===== src/rtl/clk_div_ctrl_if.sv =====
// Request/status bundle for clk_div_ctrl: two ratio requesters plus divider outputs.
// Latency: none (pure wiring).
// Backpressure: reqN_ready is the only flow control; a transfer is reqN_valid && reqN_ready.
//
// Ports (signals):
//   req0_valid/req0_div/req0_ready : requester 0 handshake and requested ratio
//   req1_valid/req1_div/req1_ready : requester 1 handshake and requested ratio
//   clk_out, tick                  : divided clock and once-per-period pulse
//   cur_div, busy, err             : ratio in effect, change pending, rejected ratio pulse
interface clk_div_ctrl_if #(
    parameter int WIDTH = 23
);
    logic             req0_valid;
    logic [WIDTH-1:0] req0_div;
    logic             req0_ready;
    logic             req1_valid;
    logic [WIDTH-1:0] req1_div;
    logic             req1_ready;
    logic             clk_out;
    logic             tick;
    logic [WIDTH-1:0] cur_div;
    logic             busy;
    logic             err;

    // Requester side plus anything observing the divider outputs.
    modport master (
        output req0_valid, req0_div, req1_valid, req1_div,
        input  req0_ready, req1_ready, clk_out, tick, cur_div, busy, err
    );

    // The divider itself.
    modport slave (
        input  req0_valid, req0_div, req1_valid, req1_div,
        output req0_ready, req1_ready, clk_out, tick, cur_div, busy, err
    );
endinterface


===== src/rtl/clk_div_ctrl.sv =====
// Runtime-reconfigurable clock divider with a round-robin two-requester ratio arbiter.
// Latency: clk_out/tick registered (1 cycle); an accepted ratio applies at the end of the current period.
// Backpressure: readies are held low while a ratio is pending, so at most one change per period.
//
// Ports:
//   clk_in : system clock
//   rst    : asynchronous active-high reset
//   bus    : clk_div_ctrl_if.slave (requester handshakes, clk_out, tick, cur_div, busy, err)
module clk_div_ctrl #(
    parameter int WIDTH       = 23,
    parameter int DEFAULT_DIV = 2
) (
    input  logic          clk_in,
    input  logic          rst,
    clk_div_ctrl_if.slave bus
);
    localparam logic [WIDTH-1:0] DEF_DIV = WIDTH'(DEFAULT_DIV);
    localparam logic [WIDTH-1:0] ONE     = WIDTH'(1);
    localparam logic [WIDTH-1:0] MIN_DIV = WIDTH'(2);

    typedef enum logic {
        IDLE = 1'b0,
        PEND = 1'b1
    } state_t;

    state_t           state_q, state_d;
    logic             rr_q, rr_d;
    logic [WIDTH-1:0] cnt_q, cnt_d;
    logic [WIDTH-1:0] cur_div_q, cur_div_d;
    logic [WIDTH-1:0] pend_div_q, pend_div_d;
    logic             clk_out_q;
    logic             tick_q;
    logic             err_q, err_d;

    logic             wrap;
    logic             gnt0;
    logic             gnt1;
    logic [WIDTH-1:0] acc_div;

    // The counter never exceeds cur_div, so >= is equivalent to == here; >= keeps the
    // wrap safe even if the compare ever sees a stale larger count.
    assign wrap = (cnt_q >= cur_div_q);

    // rr names the requester that wins a tie; a lone valid requester always wins.
    assign gnt0 = (state_q == IDLE) && bus.req0_valid && (!bus.req1_valid || !rr_q);
    assign gnt1 = (state_q == IDLE) && bus.req1_valid && (!bus.req0_valid ||  rr_q);
    assign acc_div = gnt0 ? bus.req0_div : bus.req1_div;

    always_comb begin
        state_d    = state_q;
        rr_d       = rr_q;
        cur_div_d  = cur_div_q;
        pend_div_d = pend_div_q;
        err_d      = 1'b0;
        cnt_d      = wrap ? ONE : (cnt_q + ONE);

        case (state_q)
            IDLE: begin
                if (gnt0 || gnt1) begin
                    rr_d = ~rr_q;
                    // Ratios below 2 cannot form a square wave; drop them and flag it.
                    if (acc_div >= MIN_DIV) begin
                        pend_div_d = acc_div;
                        state_d    = PEND;
                    end else begin
                        err_d = 1'b1;
                    end
                end
            end
            PEND: begin
                // Swap the ratio only on the period boundary so no period is truncated.
                if (wrap) begin
                    cur_div_d = pend_div_q;
                    state_d   = IDLE;
                end
            end
            default: state_d = IDLE;
        endcase
    end

    always_ff @(posedge clk_in or posedge rst) begin
        if (rst) begin
            state_q    <= IDLE;
            rr_q       <= 1'b0;
            cnt_q      <= ONE;
            cur_div_q  <= DEF_DIV;
            pend_div_q <= '0;
            clk_out_q  <= 1'b0;
            tick_q     <= 1'b0;
            err_q      <= 1'b0;
        end else begin
            state_q    <= state_d;
            rr_q       <= rr_d;
            cnt_q      <= cnt_d;
            cur_div_q  <= cur_div_d;
            pend_div_q <= pend_div_d;
            // Both use the pre-update count and ratio: low for floor(div/2), high for ceil(div/2).
            clk_out_q  <= (cnt_q > (cur_div_q >> 1));
            tick_q     <= wrap;
            err_q      <= err_d;
        end
    end

    assign bus.req0_ready = gnt0;
    assign bus.req1_ready = gnt1;
    assign bus.clk_out    = clk_out_q;
    assign bus.tick       = tick_q;
    assign bus.cur_div    = cur_div_q;
    assign bus.busy       = (state_q == PEND);
    assign bus.err        = err_q;
endmodule


===== src/flat_wrapper.sv =====
// flat-port wrapper written by rule: the top's interface ports become plain ports
module clk_div_ctrl_flat 
#(
    parameter int WIDTH       = 23,
    parameter int DEFAULT_DIV = 2
)
  (clk_in, rst, bus_req0_valid, bus_req0_div, bus_req1_valid, bus_req1_div, bus_req0_ready, bus_req1_ready, bus_clk_out, bus_tick, bus_cur_div, bus_busy, bus_err);
  clk_div_ctrl_if #(.WIDTH(WIDTH)) bus_i ();
  input  logic clk_in;
  input  logic rst;
  input wire logic [$bits(bus_i.req0_valid)-1:0] bus_req0_valid;
  input wire logic [$bits(bus_i.req0_div)-1:0] bus_req0_div;
  input wire logic [$bits(bus_i.req1_valid)-1:0] bus_req1_valid;
  input wire logic [$bits(bus_i.req1_div)-1:0] bus_req1_div;
  output wire logic [$bits(bus_i.req0_ready)-1:0] bus_req0_ready;
  output wire logic [$bits(bus_i.req1_ready)-1:0] bus_req1_ready;
  output wire logic [$bits(bus_i.clk_out)-1:0] bus_clk_out;
  output wire logic [$bits(bus_i.tick)-1:0] bus_tick;
  output wire logic [$bits(bus_i.cur_div)-1:0] bus_cur_div;
  output wire logic [$bits(bus_i.busy)-1:0] bus_busy;
  output wire logic [$bits(bus_i.err)-1:0] bus_err;
  assign bus_i.req0_valid = bus_req0_valid;
  assign bus_i.req0_div = bus_req0_div;
  assign bus_i.req1_valid = bus_req1_valid;
  assign bus_i.req1_div = bus_req1_div;
  assign bus_req0_ready = bus_i.req0_ready;
  assign bus_req1_ready = bus_i.req1_ready;
  assign bus_clk_out = bus_i.clk_out;
  assign bus_tick = bus_i.tick;
  assign bus_cur_div = bus_i.cur_div;
  assign bus_busy = bus_i.busy;
  assign bus_err = bus_i.err;
  clk_div_ctrl #(.WIDTH(WIDTH), .DEFAULT_DIV(DEFAULT_DIV)) u_core (.clk_in(clk_in), .rst(rst), .bus(bus_i));
endmodule

===== config.mk =====
export PLATFORM = ihp-sg13g2
export DESIGN_NAME = clk_div_ctrl_flat
export DESIGN_NICKNAME = d
export VERILOG_FILES = /design/src/rtl/clk_div_ctrl_if.sv /design/src/rtl/clk_div_ctrl.sv /design/src/flat_wrapper.sv
export SDC_FILE = /design/constraint.sdc
export NUM_CORES = 1
export LEC_CHECK = 0
export ABC_AREA = 1
export BUFFER_PORTS_ARGS = -buffer_cell sg13g2_buf_4
export CORE_AREA = 20 20 149 216
export CTS_CLUSTER_SIZE = 8
export DETAILED_ROUTE_END_ITERATION = 8
export DIE_AREA = 0 0 169 236
export PLACE_DENSITY = 0.59
export RECOVER_POWER = 50
export SLEW_MARGIN = 10
export SYNTH_ARGS = -nofsm -noshare
export SYNTH_HDL_FRONTEND = slang
export SYNTH_SLANG_ARGS = --single-unit

===== constraint.sdc =====
create_clock -name clk_in -period 2.6 [get_ports clk_in]
set_input_delay 0.52 -clock clk_in [delete_from_list [all_inputs] [get_ports clk_in]]
set_output_delay 0.52 -clock clk_in [all_outputs]
set_load 0.05 [all_outputs]

Word-level counts from Yosys, hierarchy flattened

Cells that the tools add are included.

Flip-flop bits (word level): 74
Bits of input ports: 50
Output and inout bits: 29
Word-level logic and storage cells: 36

Add/sub/neg operators: 1
Magnitude comparators: 3
Muxes and demuxes: 9
Bitwise logic cells: 2
Reduce and logical (&&, ||, !) cells: 13

Operator list:

| cell                                                                   | count |
|---|---|
| 23-bit two-way mux                                                     | 2 |
| 23-bit by 1-bit adder with 23-bit output, second input constant        | 1 |
| 23-bit by 2-bit >= comparator with 1-bit output, second input constant | 1 |
| 23-bit >= comparator                                                   | 1 |
| 23-bit by 22-bit > comparator with 1-bit output                        | 1 |
| 1-bit two-way mux                                                      | 6 |
| 1-bit logical AND                                                      | 4 |
| 2-bit AND reduction                                                    | 2 |
| 1-bit zero test                                                        | 3 |
| 1-bit logical OR                                                       | 3 |
| 3-bit AND reduction                                                    | 1 |
| 1-bit NOT                                                              | 2 |
| 1-bit one-hot mux with 2 select lines                                  | 1 |

Longest topological paths before layout

Word-level depth: 8
Mapped depth: 20

Least setup slack after synthesis

Ideal clock, no wire load.

Path type: in2reg
Start: input bus_req0_valid
End: register u_core.pend_div_q[12]
Setup time: 0.130 ns
Arrival time: 1.919 ns
Required time: 2.470 ns
Setup slack: 0.551 ns
Cell stages on the path: 13
Path buffers: 5
Path through: nor2b_1 -> nand2_1 -> buf_1 -> buf_2 -> buf_2 -> mux2_1 -> nor4_1 -> nand2_1 -> nand2b_1 -> buf_2 -> buf_1 -> nand2_1 -> o21ai_1

Cells in the longest elaborated chain, start to end: 5

RTL lines:

| element                                                                                    | RTL line                               | RTL |
|---|---|---|
| from (decl)                                                                                | flat_wrapper.sv:11                     | `input wire logic [$bits(bus_i.req0_valid)-1:0] bus_req0_valid;` |
| 1-bit logical AND / 1-bit zero test (equally long branches)                                | clk_div_ctrl.sv:45, clk_div_ctrl.sv:46 |  |
| 1-bit logical AND / 1-bit logical OR (equally long branches)                               | clk_div_ctrl.sv:45, clk_div_ctrl.sv:46 |  |
| 23-bit two-way mux / 1-bit logical AND (equally long branches)                             | clk_div_ctrl.sv:47, clk_div_ctrl.sv:46 |  |
| 23-bit by 2-bit >= comparator with 1-bit output / 1-bit logical OR (equally long branches) | clk_div_ctrl.sv:62, clk_div_ctrl.sv:59 |  |
| 3-bit AND reduction (no line)                                                              | --                                     |  |
| to (signal assigned)                                                                       | clk_div_ctrl.sv:96                     | `pend_div_q <= pend_div_d;` |
| to (decl)                                                                                  | clk_div_ctrl.sv:30                     | `logic [WIDTH-1:0] pend_div_q, pend_div_d;` |

Parallel ways exist; a longest one is shown, timed or not.
A chain may end at the register's enable or synchronous reset.

Worst setup path in the final report

Start: register u_core.cnt_q[2]
End: register u_core.cnt_q[19]

Cells in the longest elaborated chain, start to end: 2

RTL lines:

| element                                                                                 | RTL line                               | RTL |
|---|---|---|
| from (decl)                                                                             | clk_div_ctrl.sv:28                     | `logic [WIDTH-1:0] cnt_q, cnt_d;` |
| from (signal assigned)                                                                  | clk_div_ctrl.sv:94                     | `cnt_q <= cnt_d;` |
| 23-bit by 1-bit adder with 23-bit output / 23-bit >= comparator (equally long branches) | clk_div_ctrl.sv:55, clk_div_ctrl.sv:42 |  |
| 23-bit two-way mux (*)                                                                  | clk_div_ctrl.sv:55                     | `cnt_d = wrap ? ONE : (cnt_q + ONE);` |
| named net u_core.cnt_d[19]                                                              | clk_div_ctrl.sv:28                     |  |

Mark *: on every way through the listed nets, which the timed path passes. The rest lies on a longest branch.

==> flow_metrics.py <==
metrics = {
    "run_status": {
        "status": "complete, but fails checks",
        "violations": "max-fanout violations",
    },
    "yosys": {
        "synth_cell_types": 26,
        "syn_area_sq_mm": 0.00737,
        "yosys_warnings": 1,
        "avgSynthCellArea_sq_um": 14.0,
        "synth_seq_cells": 74,
        "synthCells": 527,
        "ys_seq_area_share_pct": 49.2,
        "synth_fp_nets": 577,
    },
    "flow_run": {
        "max-cap-violations": 0,
    },
    "setup_path": {
        "worstRegToRegCells": 11,
        "worstSetupPathType": "flip-flop to flip-flop",
        "cp-end-kind": "flip-flop",
        "cp-start-kind": "flip-flop",
        "crit_required_ns": 2.78,
        "crit_fanout": 5,
        "cp.arrival_ns": 2.29,
    },
    "clock_network": {
        "cts_max_path_buffers": 2,
        "cts.sink_count": 74,
        "numCtsBuffers": 17,
        "postCtsSetupRepairBufs": 0,
        "clock_latency_ns": 0.29,
        "tritoncts": "built",
        "root_buffer": "buf_8",
        "cts_resized": 0,
        "ctsHoldBuffers": 0,
        "clkSlewWorstSetupHoldPaths_ns": 0.03,
        "htree_levels": 4,
    },
    "final_layout": {
        "fillers": 1607,
        "fin_area_sq_mm": 0.00936,
        "diodes": 0,
        "final_nets": 695,
        "syn_to_final_growth_pct": 27.0,
        "drive_gt1_share_pct": 14.6,
    },
    "sta": {
        "slew_headroom_pct": 89.2,
        "hold_viol": 0,
        "tightest_slew_ns": 0.271,
        "drv_slew": 0,
        "setup_violations": 0,
        "period_needed_ns": 2.12,
        "tns_ns": 0,
        "drv_fanout": 1,
        "fin_crit_sh_pct": 81.4,
        "finClkSkew_ns": 0.00512,
        "rsz0062_at_grt": "false",
        "fmax_mhz": 472,
    },
    "drt": {
        "drt-total-wl_microns": 15200,
        "wl_per_cell_microns": 23.4,
        "avgViaCountPerCell": 5.73,
        "drt-initial-drc-count": 224,
        "vias": 3716,
        "drcViolationCount": 0,
        "drt-metal2-wl_microns": 8160,
        "ant_nets": 0,
        "wl_metal4_microns": 451,
        "wl_metal3_microns": 6600,
        "top_layer_used": "Metal4",
        "first_pass_iters": 4,
    },
    "pwr": {
        "power_density_mw_per_mm2": 376,
        "irDropWorstVdd_v": 0.00441,
        "total_power_uw": 3520,
        "leakagePower_uw": 1.02,
    },
    "global_route": {
        "grt_max_degree": 17,
        "first_global_vias": 3827,
        "grtUsageTotal_pct": 5.46,
        "grt_overflow_total": 0,
        "antenna_found_initial": 0,
        "grt_first_pass_wirelength_microns": 24600,
    },
    "placed_design": {
        "gp_congestion": 0.557,
        "numPortBuffers": 78,
        "dp_hpwl_microns": 12700,
        "place_area_sq_mm": 0.00867,
    },
    "floorplanning": {
        "rows": 51,
        "ios": 79,
        "core-area_sq_mm": 0.0248,
        "die_h_microns": 236,
        "die_area_sq_mm": 0.0399,
        "start_util_pct": 29.7,
        "die_w_microns": 169,
        "num_tap_cells": 0,
    },
    "min_path": {
        "min_path_type": "flip-flop to flip-flop",
        "hold_path_depth": 2,
    },
}
## per-stage QoR
stage               hold WS (ns)  utilization [%]  setup WS (ns)  std cells
global route               0.299             37.7          0.178        649
global placement           0.281             35.0          0.282        626
floorplan                  0.259                -          0.551        527
finish                     0.288             37.7          0.483        649
CTS                        0.293             38.1          0.501        649
detailed placement         0.285             35.0          0.232        626
## layout by cell type (no fill, tap or decap), types with 15 or more instances in the layout
master / count
nand2_1: 89
inv_1: 88
dfrbpq_1: 74
nor2_1: 68
buf_4: 63
o21ai_1: 56
buf_1: 46
a21oi_1: 27
nor3_1: 23
a22oi_1: 20
buf_16: 16
nand2b_1: 15
## power breakdown
| part | switching, uW | internal [uW] | total, uW |
|---|---|---|---|
| combinational | 220 | 160 | 381 |
| clock | 370 | 926 | 1300 |
| sequential | 67.8 | 1780 | 1840 |
## cells in the mapped netlist, drive strengths merged
master,instances,area share (%)
a21o,2,0.34
a21oi,27,3.3
a221oi,1,0.20
a22oi,20,2.9
and2,1,0.12
buf,17,1.7
dfrbpq,74,49
inv,83,6.2
mux2,12,3.0
nand2,92,9.2
nand2b,15,1.8
nand3,9,1.1
nand3b,2,0.34
nand4,6,0.89
nor2,69,6.8
nor2b,5,0.66
nor3,27,3.7
nor4,7,1.0
o21ai,56,6.9
xnor2,2,0.39
## critical path, cell delays in order, from the launching register on
cell and delay (ns):
dfrbpq_1 0.24, nand3_1 0.17, nor3_2 0.16, nand4_1 0.24, nor3_2 0.18, nand3_1 0.19, nor3_2 0.16, nand3_1 0.22
nor3_2 0.22, nand2_2 0.10, nand2_2 0.04, nor2b_2 0.09
## sequential cells by signal (all words and copies together), names as in the netlist
signal	flops
u_core.bus.busy	1
u_core.bus.clk_out	1
u_core.bus.cur_div	23
u_core.bus.err	1
u_core.bus.tick	1
u_core.cnt_q	23
u_core.pend_div_q	23
u_core.rr_q	1
## area by class of cell
| class | count | area, sq um | area share (%) |
|---|---|---|---|
| clock inverters | 6 | 32.7 | 0.349 |
| inverters | 83 | 457 | 4.89 |
| multi-input cells | 353 | 3160 | 33.7 |
| clock buffers | 17 | 749 | 8.01 |
| repair buffers | 116 | 1340 | 14.3 |
| flip-flops and latches | 74 | 3630 | 38.7 |
## path summary, 6_finish.rpt
check | endpoint | startpoint | slack, ns
worst min register to register | u_core.pend_div_q[0] | u_core.pend_div_q[0] | 0.29
worst max-delay path | u_core.cnt_q[19] | u_core.cnt_q[2] | 0.48
worst max register to register | u_core.cnt_q[19] | u_core.cnt_q[2] | 0.48
min in group asynchronous | u_core.pend_div_q[0] | rst | 0.71
worst min-delay path | u_core.pend_div_q[0] | u_core.pend_div_q[0] | 0.29
max in group asynchronous | u_core.cnt_q[22] | rst | 1.37
## metal layers
metal   vias up  track usage [%]
Metal3       70             8.28
Metal4        0                0
Metal1     2031                -
Metal2     1615             14.3
Metal5        -                0
## kinds of logic (layout without fill, tap and decap cells)
family | count (synthesis) | in the layout | share of synthesized area, %
multiplexers | 12 | 12 | 2.96
XOR/XNOR | 2 | 2 | 0.394
buffers and inverters | 100 | 222 | 7.95
flip-flops | 74 | 74 | 49.2
AO/OA/AOI/OAI | 106 | 106 | 13.7
AND/OR/NAND/NOR | 233 | 233 | 25.8
Power figures use the tool's default switching activity.
